## src/rtl/lpddr5_params.sv

```systemverilog
// Shared LPDDR5 controller types: command and bank-state encodings,
// default widths and the refresh debt ceiling.
package lpddr5_params;

   localparam int DEF_BANK_NUM  = 8;
   localparam int DEF_CNT_WIDTH = 8;
   localparam int BANK_IDX_W    = $clog2(DEF_BANK_NUM);
   localparam int REF_DEBT_MAX  = 8;

   typedef logic [DEF_CNT_WIDTH-1:0] bank_timer_t;

   typedef enum logic [2:0] {
      CMD_NOP = 3'd0,
      CMD_ACT = 3'd1,
      CMD_RD  = 3'd2,
      CMD_WR  = 3'd3,
      CMD_PRE = 3'd4,
      CMD_REF = 3'd5
   } dram_cmd_t;

   typedef enum logic [2:0] {
      BS_IDLE        = 3'd0,
      BS_ACTIVATING  = 3'd1,
      BS_ACTIVE      = 3'd2,
      BS_PRECHARGING = 3'd3,
      BS_REFRESHING  = 3'd4
   } bank_state_t;

endpackage

```

## src/rtl/lpddr5_bank_fsm.sv

```systemverilog
// One LPDDR5 bank: state, open row and rcd/ras/rc/rp/wr timers.
// Ports: do_* command strobes (already legal), rfc_done from top,
// row for ACT; act_ok/rdwr_ok/pre_ok/idle legality, open/open_row.
module lpddr5_bank_fsm
   import lpddr5_params::*;
#(
   parameter int ROW_WIDTH = 16,
   parameter int CNT_WIDTH = DEF_CNT_WIDTH,
   parameter int T_RCD     = 4,
   parameter int T_RAS     = 10,
   parameter int T_RC      = 14,
   parameter int T_RP      = 4,
   parameter int T_WR      = 4
) (
   input  logic                 clk,
   input  logic                 rst,
   input  logic                 do_act,
   input  logic                 do_wr,
   input  logic                 do_pre,
   input  logic                 do_ref,
   input  logic                 rfc_done,
   input  logic [ROW_WIDTH-1:0] row,
   output logic                 act_ok,
   output logic                 rdwr_ok,
   output logic                 pre_ok,
   output logic                 idle,
   output logic                 open,
   output logic [ROW_WIDTH-1:0] open_row
);

   localparam int CW = CNT_WIDTH;

   bank_state_t   state;
   logic [CW-1:0] rcd, ras, rc, rp, wr;

   function automatic logic [CW-1:0] dec(
      input logic [CW-1:0] t
   );
      return (t == '0) ? t : t - CW'(1);
   endfunction

   always_ff @(posedge clk) begin
      if (rst) begin
         state    <= BS_IDLE;
         rcd      <= '0;
         ras      <= '0;
         rc       <= '0;
         rp       <= '0;
         wr       <= '0;
         open     <= 1'b0;
         open_row <= '0;
      end else begin
         rcd <= dec(rcd);
         ras <= dec(ras);
         rc  <= dec(rc);
         rp  <= dec(rp);
         wr  <= dec(wr);
         // leave the waiting state on the edge where the
         // timer reaches 0, so the new state and the zero
         // timer become visible in the same cycle
         case (state)
            BS_ACTIVATING:
               if (rcd <= CW'(1)) state <= BS_ACTIVE;
            BS_PRECHARGING:
               if (rp <= CW'(1)) state <= BS_IDLE;
            BS_REFRESHING:
               if (rfc_done) state <= BS_IDLE;
            default: ;
         endcase
         if (do_act) begin
            state    <= (T_RCD <= 1) ? BS_ACTIVE
                                     : BS_ACTIVATING;
            rcd      <= CW'(T_RCD - 1);
            ras      <= CW'(T_RAS - 1);
            rc       <= CW'(T_RC - 1);
            open     <= 1'b1;
            open_row <= row;
         end
         if (do_wr) wr <= CW'(T_WR - 1);
         if (do_pre) begin
            state <= (T_RP <= 1) ? BS_IDLE
                                 : BS_PRECHARGING;
            rp    <= CW'(T_RP - 1);
            open  <= 1'b0;
         end
         if (do_ref) state <= BS_REFRESHING;
      end
   end

   assign idle    = (state == BS_IDLE) && (rp == '0);
   assign act_ok  = idle && (rc == '0);
   assign rdwr_ok = (state == BS_ACTIVE);
   assign pre_ok  = ((state == BS_ACTIVATING) ||
                     (state == BS_ACTIVE)) &&
                    (ras == '0) && (wr == '0);

endmodule

```

## src/rtl/lpddr5_bank_timing_tracker.sv

```systemverilog
// Per-bank LPDDR5 state/timing tracker with refresh scheduling.
// Ports: cmd_* observed command in; act_ok/rdwr_ok/pre_ok/ref_ok
// legality, bank_open/open_row, refresh_req, cmd_err out.
// Option LPDDR5_REF_POSTPONE_EN: refresh debt counter + refresh_urgent.
module lpddr5_bank_timing_tracker
   import lpddr5_params::*;
#(
   parameter int BANK_NUM  = DEF_BANK_NUM,
   parameter int ROW_WIDTH = 16,
   parameter int T_RCD     = 4,
   parameter int T_RAS     = 10,
   parameter int T_RC      = 14,
   parameter int T_RP      = 4,
   parameter int T_WR      = 4,
   parameter int T_RFC     = 20,
   parameter int T_REFI    = 100,
   parameter int CNT_WIDTH = DEF_CNT_WIDTH
) (
   input  logic                          clk,
   input  logic                          rst,
   input  logic                          cmd_valid,
   input  dram_cmd_t                     cmd,
   input  logic [$clog2(BANK_NUM)-1:0]   cmd_bank,
   input  logic [ROW_WIDTH-1:0]          cmd_row,
   output logic [BANK_NUM-1:0]           act_ok,
   output logic [BANK_NUM-1:0]           rdwr_ok,
   output logic [BANK_NUM-1:0]           pre_ok,
   output logic                          ref_ok,
   output logic [BANK_NUM-1:0]           bank_open,
   output logic [BANK_NUM*ROW_WIDTH-1:0] open_row,
   output logic                          refresh_req,
`ifdef LPDDR5_REF_POSTPONE_EN
   output logic                          refresh_urgent,
`endif
   output logic                          cmd_err
);

   localparam int BIW    = $clog2(BANK_NUM);
   localparam int CW     = CNT_WIDTH;
   localparam int REFI_W = $clog2(T_REFI + 1);

   logic                is_nop, is_act, is_rd;
   logic                is_wr, is_pre, is_ref;
   logic                cmd_legal;
   logic                go_act, go_wr, go_pre, do_ref;
   logic [BANK_NUM-1:0] idle;
   logic [CW-1:0]       rfc;
   logic                rfc_done;
   logic [REFI_W-1:0]   refi;
   logic                refi_wrap;

   always_comb begin
      is_nop = 1'b0;
      is_act = 1'b0;
      is_rd  = 1'b0;
      is_wr  = 1'b0;
      is_pre = 1'b0;
      is_ref = 1'b0;
      case (cmd)
         CMD_NOP: is_nop = 1'b1;
         CMD_ACT: is_act = 1'b1;
         CMD_RD:  is_rd  = 1'b1;
         CMD_WR:  is_wr  = 1'b1;
         CMD_PRE: is_pre = 1'b1;
         CMD_REF: is_ref = 1'b1;
         default: ;
      endcase
   end

   // undefined encodings leave every is_* low, so they
   // fall out as illegal
   assign cmd_legal =
      is_nop
      | (is_act & act_ok[cmd_bank])
      | ((is_rd | is_wr) & rdwr_ok[cmd_bank])
      | (is_pre & pre_ok[cmd_bank])
      | (is_ref & ref_ok);

   assign go_act = cmd_valid & is_act & act_ok[cmd_bank];
   assign go_wr  = cmd_valid & is_wr & rdwr_ok[cmd_bank];
   assign go_pre = cmd_valid & is_pre & pre_ok[cmd_bank];
   assign do_ref = cmd_valid & is_ref & ref_ok;

   assign ref_ok   = &idle;
   assign rfc_done = (rfc <= CW'(1));

   for (genvar b = 0; b < BANK_NUM; b++) begin : g_bank
      logic sel;
      assign sel = (cmd_bank == BIW'(b));

      lpddr5_bank_fsm #(
         .ROW_WIDTH (ROW_WIDTH),
         .CNT_WIDTH (CNT_WIDTH),
         .T_RCD     (T_RCD),
         .T_RAS     (T_RAS),
         .T_RC      (T_RC),
         .T_RP      (T_RP),
         .T_WR      (T_WR)
      ) u_bank (
         .clk      (clk),
         .rst      (rst),
         .do_act   (go_act & sel),
         .do_wr    (go_wr & sel),
         .do_pre   (go_pre & sel),
         .do_ref   (do_ref),
         .rfc_done (rfc_done),
         .row      (cmd_row),
         .act_ok   (act_ok[b]),
         .rdwr_ok  (rdwr_ok[b]),
         .pre_ok   (pre_ok[b]),
         .idle     (idle[b]),
         .open     (bank_open[b]),
         .open_row (open_row[b*ROW_WIDTH +: ROW_WIDTH])
      );
   end

   assign refi_wrap = (refi == REFI_W'(T_REFI - 1));

   always_ff @(posedge clk) begin
      if (rst) begin
         rfc     <= '0;
         refi    <= '0;
         cmd_err <= 1'b0;
      end else begin
         if (do_ref)
            rfc <= CW'(T_RFC - 1);
         else if (rfc != '0)
            rfc <= rfc - CW'(1);
         refi    <= refi_wrap ? '0 : refi + REFI_W'(1);
         cmd_err <= cmd_valid & ~cmd_legal;
      end
   end

`ifdef LPDDR5_REF_POSTPONE_EN
   logic [3:0] debt;

   always_ff @(posedge clk) begin
      if (rst) begin
         debt <= '0;
      end else begin
         // wrap and REF together cancel out
         case ({refi_wrap, do_ref})
            2'b10:
               if (debt != 4'(REF_DEBT_MAX))
                  debt <= debt + 4'd1;
            2'b01:
               if (debt != '0)
                  debt <= debt - 4'd1;
            default: ;
         endcase
      end
   end

   assign refresh_req    = (debt != '0);
   assign refresh_urgent = (debt >= 4'(REF_DEBT_MAX));
`else
   always_ff @(posedge clk) begin
      if (rst)
         refresh_req <= 1'b0;
      else if (refi_wrap)
         refresh_req <= 1'b1;
      else if (do_ref)
         refresh_req <= 1'b0;
   end
`endif

endmodule

```

## config.mk

```make
export PLATFORM = ihp-sg13g2
export DESIGN_NAME = lpddr5_bank_timing_tracker
export DESIGN_NICKNAME = d
export VERILOG_FILES = /design/src/rtl/lpddr5_params.sv /design/src/rtl/lpddr5_bank_fsm.sv /design/src/rtl/lpddr5_bank_timing_tracker.sv
export SDC_FILE = /design/constraint.sdc
export NUM_CORES = 1
export LEC_CHECK = 0
export ABC_AREA = 1
export BUFFER_PORTS_ARGS = -buffer_cell sg13g2_buf_4
export CORE_MARGIN = 18
export CORE_UTILIZATION = 30
export DETAILED_ROUTE_END_ITERATION = 10
export SYNTH_ARGS = -nofsm -noshare
export SYNTH_HDL_FRONTEND = slang
export SYNTH_SLANG_ARGS = --single-unit
```

## constraint.sdc

```tcl
create_clock -name clk -period 1.9 [get_ports clk]
set_input_delay 0.095 -clock clk [delete_from_list [all_inputs] [get_ports clk]]
set_output_delay 0.095 -clock clk [all_outputs]
set_load 0.05 [all_outputs]
```

==> impl_metrics.json, run 1 <==
{
  "outcome": "complete, but fails checks",
  "failed_checks": "max-fanout violations, negative setup slack",
  "hpwlAfterDp_um": 69100,
  "antenna_found_initial": 0,
  "die_h_um": 417,
  "dr_total_vias": 19800,
  "drcViolationCount": 0,
  "worst_slack_ns": -0.0624,
  "grt_usage_pct": 6.54,
  "slew_violations": 0,
  "wl_metal3_um": 44900,
  "fin_util_pct": 40.6,
  "fillers": 8734,
  "cts_tree": "done",
  "ant_nets": 0,
  "synth.distinct_cells": 36,
  "rsz0062_at_grt": "yes",
  "finalCriticalPeriod_ns": 1.96,
  "critPathMaxFanout": 4,
  "cp.arrival_ns": 2.16,
  "gr-total-overflow": 0,
  "taps": 0,
  "seq_area_frac_synth_pct": 56.0,
  "clock-sinks": 497,
  "critPathKind": "reg -> reg",
  "firstDrtPassIters": 5,
  "rows": 100,
  "avgViaCountPerCell": 5.39,
  "io_pins": 188,
  "ys_warn_count": 1,
  "port_buffers": 187,
  "wl_metal2_um": 43700,
  "drive_gt1_share_pct": 20.7,
  "end_kind": "flip-flop",
  "fmax_mhz": 510,
  "dieWidth_um": 417,
  "reg2reg_from": "g_bank[1].u_bank.rc[1]$_SDFFE_PP0N_",
  "crit_path_end": "g_bank[7].u_bank.state[2]$_SDFFE_PP0P_",
  "synth_cells": 2671,
  "reg2regPathDepth": 19,
  "place.gp.congestion": 0.586,
  "busiest_layer": "Metal2",
  "grt_max_degree": 17,
  "use_metal2_pct": 14.0,
  "max_cap_violations": 0,
  "drt_first_iter_violations": 931,
  "core_sq_um": 144000,
  "required_ns": 2.10,
  "cp-startpoint": "g_bank[1].u_bank.rc[1]$_SDFFE_PP0N_",
  "skew_ns": 0.0152,
  "wl_metal4_um": 1750,
  "htree_levels": 4,
  "nets": 3693,
  "fin_total_pwr_mw": 37.9,
  "area_delta_synth_final_pct": 34.0,
  "setup_tns_ns": -0.931,
  "start_kind": "flip-flop",
  "hold_class": "in -> reg",
  "cts_made_buffers": 80,
  "reg2reg_to": "g_bank[7].u_bank.state[2]$_SDFFE_PP0P_",
  "r2r_slack_ns": -0.06,
  "post_synth.cell_area_avg_sq_um": 16.3,
  "max-vdd-ir-drop_uv": 13600,
  "grt_pass1_vias": 20200,
  "clock_latency_ns": 0.33,
  "start_util_pct": 30.3,
  "finalSetupViolCount": 31,
  "grt_pass1_wl_um": 134000,
  "wl_per_cell_um": 24.6,
  "die_area_sq_um": 174000,
  "clkTransAtPathRegs_ns": 0.02,
  "clockBufferDepth": 3,
  "hold_viol": 0,
  "power_density_nw_per_um2": 649,
  "relSlewSlack_pct": 83.4,
  "wl_um": 90300,
  "antenna_cells": 0,
  "drv_fanout": 1,
  "ys_ff_latch": 497,
  "period_share_pct": 103,
  "syn_area_sq_um": 43500,
  "worst_pin_slew_ns": 0.415,
  "metal3_usage_pct": 12.2,
  "p_leak_nw": 5740,
  "cts_root_buffer": "buf_16",
  "grtUsagemetal4_pct": 0.0696
}
-- final cells by class --
cell class                      count  area (sq um)  area share, %
Sequential cell                   497         24400           41.8
Multi-Input combinational cell   1645         16600           28.5
Timing Repair Buffer              617          8000           13.7
Clock buffer                       82          3720           6.38
Tie cell                          497          3610           6.19
Inverter                          330          1990           3.42
Clock inverter                      1          5.44        0.00934
-- registers in the layout, indices dropped and copies added, names as in the netlist --
| signal | cells |
|---|---|
| refresh_req | 1 |
| g_bank.u_bank.rp | 64 |
| refi | 7 |
| g_bank.u_bank.wr | 64 |
| cmd_err | 1 |
| g_bank.u_bank.state | 24 |
| g_bank.u_bank.rcd | 64 |
| g_bank.u_bank.ras | 64 |
| g_bank.u_bank.rc | 64 |
| rfc | 8 |
| g_bank.u_bank.open_row | 128 |
| g_bank.u_bank.open | 8 |
-- report_power, final --
group          switching [mW]  internal, mW  total, mW
sequential              0.961          17.6       18.5
clock                    3.17          6.27       9.44
combinational            5.74          4.13       9.88
-- worst min path at each step --
| stage | cells after the start | to | slack, ns | startpoint |
|---|---|---|---|---|
| 2_1_floorplan | 1 | refi[0]$_SDFF_PP0_ | 0.25 | refi[0]$_SDFF_PP0_ |
| 3_3_place_gp | 1 | refi[0]$_SDFF_PP0_ | 0.26 | refi[0]$_SDFF_PP0_ |
| 3_5_place_dp | 1 | refi[0]$_SDFF_PP0_ | 0.26 | refi[0]$_SDFF_PP0_ |
| 4_1_cts | 5 | cmd_err$_SDFF_PP0_ | 0.03 | cmd[2] |
| 5_1_grt | 5 | cmd_err$_SDFF_PP0_ | 0.03 | cmd[2] |
| 6_report | 5 | cmd_err$_SDFF_PP0_ | 0.11 | cmd[2] |
-- layer usage --
metal   part of all wire [%]  vias up
Metal1                     -    10700
Metal2                    48     8771
Metal3                    50      301
Metal4                   1.9        4
Metal5                 0.017        -
-- cell usage in the layout (no fill, tap or decap), types with 38 or more instances in the layout --
master	n
a21oi_2	135
nand2_2	42
buf_16	104
nand2_1	219
nor3_1	133
buf_1	280
nand3_1	74
o21ai_1	176
buf_8	69
a21oi_1	198
buf_2	43
dfrbpq_1	486
tiehi	497
a221oi_1	43
nor2_2	38
nor3_2	80
nor2_1	211
buf_4	202
xnor2_1	59
inv_1	301
-- timing repair --
action,CTS,global route
setup buffers,44,79
hold buffers,1,0
hold endpoints to repair,1,0
pin swaps,21,76
endpoints found under the setup margin,198,447
gates resized for setup,55,377
-- through the flow --
step                      worst slack (ns)  cell area [sq um]  hold WS, ns  instances
after floorplan                      0.112              47100        0.246       3167
after global placement              -0.119              50900        0.259       3477
after detailed placement            -0.157              50900        0.261       3477
after CTS                          -0.0434              55200       0.0265       3604
after global routing                -0.238              58300       0.0344       3669
final                              -0.0624              58300        0.111       3669
-- logic make-up (layout without fill, tap and decap cells) --
logic type      Yosys count  after routing  synth area share, %
flops                   497            497                 56.0
buf+inv                 528           1030                 8.99
simple gates            981            981                 19.4
other cells               1            497               0.0167
xor+xnor                 93             93                 3.10
compound gates          571            571                 12.6
-- Yosys cell counts, drive strengths merged --
| cell | count | share of area (%) |
|---|---|---|
| xor2 | 34 | 1.1 |
| nor3 | 213 | 4.8 |
| nand3 | 74 | 1.5 |
| dfrbpq | 497 | 56 |
| nand2 | 261 | 4.4 |
| buf | 198 | 4.7 |
| nand4 | 37 | 0.93 |
| a21oi | 333 | 7.0 |
| o21ai | 176 | 3.7 |
| and2 | 22 | 0.46 |
| xnor2 | 59 | 2.0 |
| inv | 330 | 4.3 |
| or3 | 1 | 0.029 |
| a221oi | 43 | 1.4 |
| tiehi | 1 | 0.017 |
| a22oi | 19 | 0.47 |
| or2 | 11 | 0.23 |
| nor4 | 17 | 0.45 |
| nand2b | 30 | 0.64 |
| and3 | 2 | 0.058 |
| nor2b | 41 | 0.87 |
| nand3b | 23 | 0.67 |
| nor2 | 249 | 4.2 |
-- worst max-delay path: stages (launching register included) --
cell	delay, ns
dfrbpq_2	0.18
inv_2	0.03
nand2_2	0.05
nor2_2	0.07
nand3_1	0.13
nor2_2	0.08
nand3_1	0.07
buf_4	0.09
nor2_2	0.09
a21oi_2	0.10
a21oi_2	0.12
buf_8	0.10
buf_8	0.06
nand4_1	0.09
buf_4	0.13
nand3_1	0.05
nand3_1	0.17
buf_2	0.14
nand2_2	0.03
a21oi_2	0.04
No activity file was read; power rests on OpenSTA's default activity.
==> run 2, diff against run 1 <==
--- a/config.mk
+++ b/config.mk
@@ -8,8 +8,9 @@
 export ABC_AREA = 1
 export BUFFER_PORTS_ARGS = -buffer_cell sg13g2_buf_4
 export CORE_MARGIN = 18
-export CORE_UTILIZATION = 30
+export CORE_UTILIZATION = 50
 export DETAILED_ROUTE_END_ITERATION = 10
+export PLACE_DENSITY = 0.73
 export SYNTH_ARGS = -nofsm -noshare
 export SYNTH_HDL_FRONTEND = slang
 export SYNTH_SLANG_ARGS = --single-unit
==> impl_metrics.json, run 2 (synthesis results as in run 1) <==
{
  "largest_reg_flops": 128,
  "start_kind": "flip-flop",
  "area_delta_synth_final_pct": 33.6,
  "crit_chain": "nor2_2, nand3b_1, nor2_2, buf_2, inv_4, nor2_2, inv_2, nor2_2, nand2_2, nand2_2, nor2_2, a21oi_2, buf_8, nand4_1, buf_4, buf_16, buf_16, buf_16, a221oi_1",
  "drv_fanout": 1,
  "cts_tree": "done",
  "fmax_mhz": 480,
  "drt_first_iter_violations": 1158,
  "worst_pin_slew_ns": 0.362,
  "taps": 0,
  "wl_um": 92300,
  "reg2reg_from": "g_bank[0].u_bank.rp[4]$_SDFFE_PP0N_",
  "failed_checks": "max-fanout violations, negative setup slack",
  "hold_viol": 0,
  "die_h_um": 331,
  "wl_per_cell_um": 25.0,
  "start_util_pct": 50.7,
  "period_share_pct": 110,
  "finalSetupViolCount": 343,
  "path_common_cell": "nor2_2",
  "grt_pass1_vias": 20500,
  "clock_latency_ns": 0.32,
  "fin_util_pct": 67.8,
  "firstDrtPassIters": 5,
  "end_kind": "flip-flop",
  "slew_violations": 0,
  "reg2reg_to": "g_bank[0].u_bank.rc[3]$_SDFFE_PP0P_",
  "cts_root_buffer": "buf_16",
  "cts_made_buffers": 80,
  "final_common_cell": "tiehi",
  "grt_pass1_wl_um": 136000,
  "top_register": "g_bank.u_bank.open_row",
  "ant_nets": 0,
  "hold_class": "in -> reg",
  "grt_max_degree": 17,
  "worst_slack_ns": -0.181,
  "avgViaCountPerCell": 5.71,
  "required_ns": 2.06,
  "io_pins": 188,
  "clock-sinks": 497,
  "skew_ns": 0.00696,
  "crit_buf_inv": 8,
  "path_depth": 19,
  "p_leak_nw": 2190,
  "place.gp.congestion": 0.591,
  "port_buffers": 187,
  "crit_path_end": "g_bank[0].u_bank.rc[3]$_SDFFE_PP0P_",
  "stdcell_count": 3698,
  "antenna_found_initial": 0,
  "placed_cell_area_sq_um": 50500,
  "power_density_nw_per_um2": 654,
  "final_cell_mix": "tiehi, dfrbpq_1, buf_1, inv_1, a21oi_1",
  "finalCriticalPeriod_ns": 2.08,
  "dieWidth_um": 331,
  "dp_cells": 3459,
  "cp.arrival_ns": 2.24,
  "reg2regPathDepth": 19,
  "cpPeakStageDelay_ns": 0.19,
  "die_area_sq_um": 110000,
  "cp_slowest_cell": "dfrbpq_2",
  "crit_family": "simple AND/OR/NAND/NOR gates",
  "critPathMaxFanout": 6,
  "grt_usage_pct": 10.4,
  "dr_total_vias": 21100,
  "cp-startpoint": "g_bank[0].u_bank.rp[4]$_SDFFE_PP0N_",
  "gr-total-overflow": 0,
  "clkTransAtPathRegs_ns": 0.02,
  "max-vdd-ir-drop_uv": 10600,
  "max_cap_violations": 0,
  "rows": 77,
  "drive_gt1_share_pct": 19.0,
  "core_sq_um": 85800,
  "final_area_sq_um": 58100,
  "whs_ns": 0.132,
  "critPathKind": "reg -> reg",
  "pre_cts_ws_ns": -0.180,
  "antenna_cells": 0,
  "rsz0062_at_grt": "yes",
  "hpwlAfterDp_um": 68200,
  "relSlewSlack_pct": 85.6,
  "r2r_slack_ns": -0.18,
  "outcome": "complete, but fails checks",
  "drcViolationCount": 0,
  "htree_levels": 4,
  "clockBufferDepth": 3,
  "nets": 3722
}
==> run 2: worst min path at each step <==
stage	from	to	cells past startpoint
floorplan	refi[0]$_SDFF_PP0_	refi[0]$_SDFF_PP0_	1
global placement	refi[0]$_SDFF_PP0_	refi[0]$_SDFF_PP0_	1
detailed placement	rst	g_bank[5].u_bank.rp[0]$_SDFFE_PP0P_	2
CTS	cmd_row[9]	g_bank[7].u_bank.open_row[9]$_SDFFE_PP0P_	3
global route	cmd_valid	g_bank[6].u_bank.rp[1]$_SDFFE_PP0P_	4
finish	cmd_valid	g_bank[6].u_bank.rp[1]$_SDFFE_PP0P_	4
==> run 2: area by class of cell <==
cell class | instances | area, sq um
fill | 3869 | 27600
sequential | 497 | 24400
clock inverter | 1 | 5.44
clock buffer | 82 | 3720
inverter | 330 | 2020
timing repair buffer | 646 | 8080
multi-input combinational | 1645 | 16300
tie | 497 | 3610
==> run 2: repair_timing <==
item / in CTS / in global routing
gates cloned: 0 / 0
setup endpoints to repair: 359 / 459
setup buffers: 85 / 95
resized for setup: 50 / 335
pin swaps: 44 / 55
hold endpoints to repair: 4 / 0
hold buffers: 1 / 0
==> run 2: per-stage QoR <==
stage	TNS (ns)	total power, mW
global route	-66.39	39.8
detailed placement	-20.14	27.4
finish	-23.19	38.0
floorplan	0	25.3
CTS	-0.514	37.3
global placement	-3.71	27.0
==> run 2: worst register-to-register path: stages (launching register included) <==
cell and delay, ns:
dfrbpq_2 0.19, nor2_2 0.08, nand3b_1 0.17, nor2_2 0.10
buf_2 0.11, inv_4 0.04, nor2_2 0.06, inv_2 0.04
nor2_2 0.09, nand2_2 0.08, nand2_2 0.04, nor2_2 0.05
a21oi_2 0.13, buf_8 0.11, nand4_1 0.11, buf_4 0.14
buf_16 0.09, buf_16 0.07, buf_16 0.07, a221oi_1 0.16
==> run 2: metal layers <==
metal   vias up  GRT usage [%]  wire (um)  share of wire (%)
Metal5        -              0         19              0.021
Metal4       10          0.310       4340                4.7
Metal3      685           16.6      39500                 43
Metal2     9652           25.6      48500                 52
Metal1    10800              -          -                  -
==> run 2: report_power, final <==
part	switching (mW)	internal [mW]
logic	5.96	4.08
registers	1.03	17.6
clock network	3.14	6.27
==> run 3, diff against run 2 <==
--- a/config.mk
+++ b/config.mk
@@ -5,7 +5,6 @@
 export SDC_FILE = /design/constraint.sdc
 export NUM_CORES = 1
 export LEC_CHECK = 0
-export ABC_AREA = 1
 export BUFFER_PORTS_ARGS = -buffer_cell sg13g2_buf_4
 export CORE_MARGIN = 18
 export CORE_UTILIZATION = 50
@@ -13,4 +12,5 @@
 export PLACE_DENSITY = 0.73
 export SYNTH_ARGS = -nofsm -noshare
 export SYNTH_HDL_FRONTEND = slang
+export SYNTH_HIERARCHICAL = 1
 export SYNTH_SLANG_ARGS = --single-unit
==> impl_metrics.json, run 3 <==
{
  "dieWidth_um": 332,
  "yosys.area.top_type": "dfrbpq_1",
  "firstDrtPassIters": 5,
  "core_sq_um": 87000,
  "start_kind": "flip-flop",
  "wl_metal4_um": 5250,
  "whs_ns": 0.0363,
  "cts_root_buffer": "buf_16",
  "hold_class": "in -> reg",
  "synth_top_area_share_pct": 55.6,
  "max-vdd-ir-drop_uv": 22400,
  "p_sw_share_pct": 26.7,
  "slew_violations": 0,
  "start_util_pct": 50.3,
  "drv_fanout": 1,
  "critPathKind": "reg -> reg",
  "ant_nets": 0,
  "grt_max_degree": 17,
  "fmax_mhz": 461,
  "drive_gt1_share_pct": 29.3,
  "synth_cells": 2640,
  "seq_power_share_pct": 46.3,
  "power.switching_mw": 10.1,
  "clock_latency_ns": 0.34,
  "end_kind": "flip-flop",
  "syn_area_sq_um": 43800,
  "ys_warn_count": 11,
  "synth.most_common_cell": "dfrbpq_1",
  "cp_slowest_cell": "nor4_2",
  "clockBufferDepth": 3,
  "rsz0062_at_grt": "yes",
  "hold_viol": 0,
  "drt_first_iter_violations": 1434,
  "wl_per_cell_um": 26.2,
  "nets": 4010,
  "post_synth.cell_area_avg_sq_um": 16.6,
  "worst_pin_slew_ns": 0.488,
  "port_buffers": 187,
  "antenna_cells": 0,
  "antenna_found_initial": 0,
  "htree_levels": 4,
  "max_cap_violations": 0,
  "reg2regPathDepth": 14,
  "synth.distinct_cells": 37,
  "critPathMaxFanout": 4,
  "final_common_cell": "buf_1",
  "crit_chain": "nor4_2, nand3_1, nor4_2, mux2_2, mux4_1, nand4_1, or2_1, buf_2, buf_1, nor4_2, buf_2, nor2_2, nand3_1, a21oi_1",
  "synth_flop_cell": "dfrbpq_1",
  "dr_total_vias": 22900,
  "cts_tree": "done",
  "hp-start": "cmd_row[0]",
  "cts_made_buffers": 80,
  "gr-total-overflow": 0,
  "largest_reg_flops": 128,
  "wl_metal2_um": 58300,
  "final_area_sq_um": 64600,
  "io_pins": 188,
  "finalSetupViolCount": 422,
  "seq_area_frac_synth_pct": 55.6,
  "wl_um": 104000,
  "grt_pass1_wl_um": 150000,
  "reg2reg_from": "g_bank[2].u_bank/wr[2]$_SDFFE_PP0N_",
  "place.gp.congestion": 0.534,
  "top_register": "g_bank.u_bank/open_row",
  "failed_checks": "max-fanout violations, negative setup slack",
  "avgViaCountPerCell": 5.74,
  "period_share_pct": 114,
  "power_density_nw_per_um2": 588,
  "skew_ns": 0.00799,
  "cp.arrival_ns": 2.37,
  "ys_ff_latch": 497,
  "clkPwrFrac_pct": 24.9,
  "relSlewSlack_pct": 80.6,
  "outcome": "complete, but fails checks",
  "required_ns": 2.11,
  "reg2reg_to": "g_bank[0].u_bank/state[2]$_SDFFE_PP0P_",
  "synth_common_cells": "dfrbpq_1, nand2_1, a21oi_1",
  "die_h_um": 332,
  "hold_depth": 3,
  "final_cell_mix": "buf_1, tiehi, dfrbpq_1, a21oi_2, nand2_2",
  "drcViolationCount": 0,
  "cpPeakStageDelay_ns": 0.20,
  "crit_family": "simple AND/OR/NAND/NOR gates",
  "hold_end": "g_bank[5].u_bank/open_row[0]$_SDFFE_PP0P_",
  "taps": 0,
  "crit_buf_inv": 3,
  "hpwlAfterDp_um": 74000,
  "clkTransAtPathRegs_ns": 0.02,
  "p_int_mw": 27.9,
  "grt_usage_pct": 11.5,
  "synth_area_leaders": "dfrbpq_1, a21oi_1, nand2_1",
  "area_delta_synth_final_pct": 47.7,
  "rows": 78,
  "pwr-share-comb_pct": 28.7,
  "wl_metal3_um": 40900,
  "grt_pass1_vias": 21900,
  "clock-sinks": 497,
  "finalCriticalPeriod_ns": 2.17,
  "r2r_slack_ns": -0.27,
  "worst_slack_ns": -0.269,
  "path_common_cell": "nor4_2",
  "die_area_sq_um": 110000,
  "p_leak_nw": 1960,
  "placed_cell_area_sq_um": 56100
}
## run 3: changes by cell type after synthesis, sizes merged, moves of 31 or more
cell    previous run  this run
mux2               0        37
nor3             213       158
nand2            261       411
or3                1        40
buf              198       105
nor2             249       210
inv              330       139
xnor2             59        28
o21ai            176        82
a21oi            333       401
or4                0        33
a221oi            43         8
nor2b             41        99
nor4              17       110
## run 3: power groups by stage
stage	Combinational, mW	Clock, mW	Sequential (mW)
detailed placement	9.94	0	17.6
global route	12.0	9.93	17.7
finish	10.9	9.47	17.6
CTS	10.2	9.53	17.6
floorplan	6.57	0	17.8
global placement	9.49	0	17.6
## run 3: worst min-delay path: stages
cell     delay [ns]
buf_4          0.13
nand2_2        0.06
a21oi_2        0.04
## run 3: cells by family (layout without fill, tap and decap cells)
kind of cell              count (synthesis)  in the layout  synth area share [%]
and+or+nand+nor                        1304           1304                  26.7
AOI/OAI and AO/OA                       507            507                  10.7
DFF                                     497            497                  55.6
buffers and inverters                   244           1102                  3.71
xor gates and xnor gates                 40             40                  1.33
muxes                                    39             39                  1.72
other                                     9            497                 0.149
## run 3: routing by layer
layer / GRT usage, % / part of all wire [%] / vias to the layer above
Metal1: - / - / 11700
Metal5: 0 / 0.020 / -
Metal2: 30.1 / 56 / 10400
Metal3: 16.7 / 39 / 740
Metal4: 0.506 / 5.0 / 10
## run 3: what timing repair did
| action | 4_1_cts | 5_1_grt |
|---|---|---|
| resized for setup | 71 | 453 |
| hold buffers | 8 | 6 |
| gates cloned | 0 | 0 |
| endpoints found under the hold margin | 7 | 8 |
| pin swaps | 29 | 142 |
| endpoints found under the setup margin | 432 | 491 |
| setup buffers | 24 | 99 |
## run 3: area by class of cell
class                           count  area (sq um)
Fill cell                        3529         22400
Inverter                          139           980
Timing Repair Buffer              880         11000
Clock buffer                       82          3720
Sequential cell                   497         24400
Clock inverter                      1          5.44
Tie cell                          497          3610
Multi-Input combinational cell   1890         21000
## run 3: how the worst max path moves through the flow
stage | slack (ns) | from | depth (start not counted) | endpoint
final | -0.27 | g_bank[2].u_bank/wr[2]$_SDFFE_PP0N_ | 14 | g_bank[0].u_bank/state[2]$_SDFFE_PP0P_
after global routing | -0.42 | g_bank[2].u_bank/wr[2]$_SDFFE_PP0N_ | 13 | g_bank[4].u_bank/rp[1]$_SDFFE_PP0P_
after CTS | -0.24 | g_bank[7].u_bank/rp[0]$_SDFFE_PP0P_ | 15 | g_bank[4].u_bank/state[0]$_SDFFE_PP0P_
after detailed placement | -0.46 | g_bank[7].u_bank/rp[0]$_SDFFE_PP0P_ | 15 | g_bank[4].u_bank/open_row[6]$_SDFFE_PP0P_
after global placement | -0.46 | g_bank[7].u_bank/rp[0]$_SDFFE_PP0P_ | 14 | g_bank[2].u_bank/ras[7]$_SDFFE_PP0N_
after floorplan | -0.39 | g_bank[2].u_bank/wr[2]$_SDFFE_PP0N_ | 12 | g_bank[0].u_bank/rp[7]$_SDFFE_PP0N_
## run 3: through the flow
| step | utilization (%) | std cells | setup slack, ns | power [mW] | TNS [ns] |
|---|---|---|---|---|---|
| finish | 74.3 | 3986 | -0.269 | 38.0 | -75.62 |
| global route | 74.3 | 3986 | -0.421 | 39.6 | -123.47 |
| CTS | 69.6 | 3901 | -0.238 | 37.3 | -55.19 |
| detailed placement | 64.5 | 3786 | -0.465 | 27.6 | -142.65 |
| global placement | 64.5 | 3786 | -0.456 | 27.1 | -138.65 |
| floorplan | - | 3128 | -0.386 | 24.3 | -90.88 |
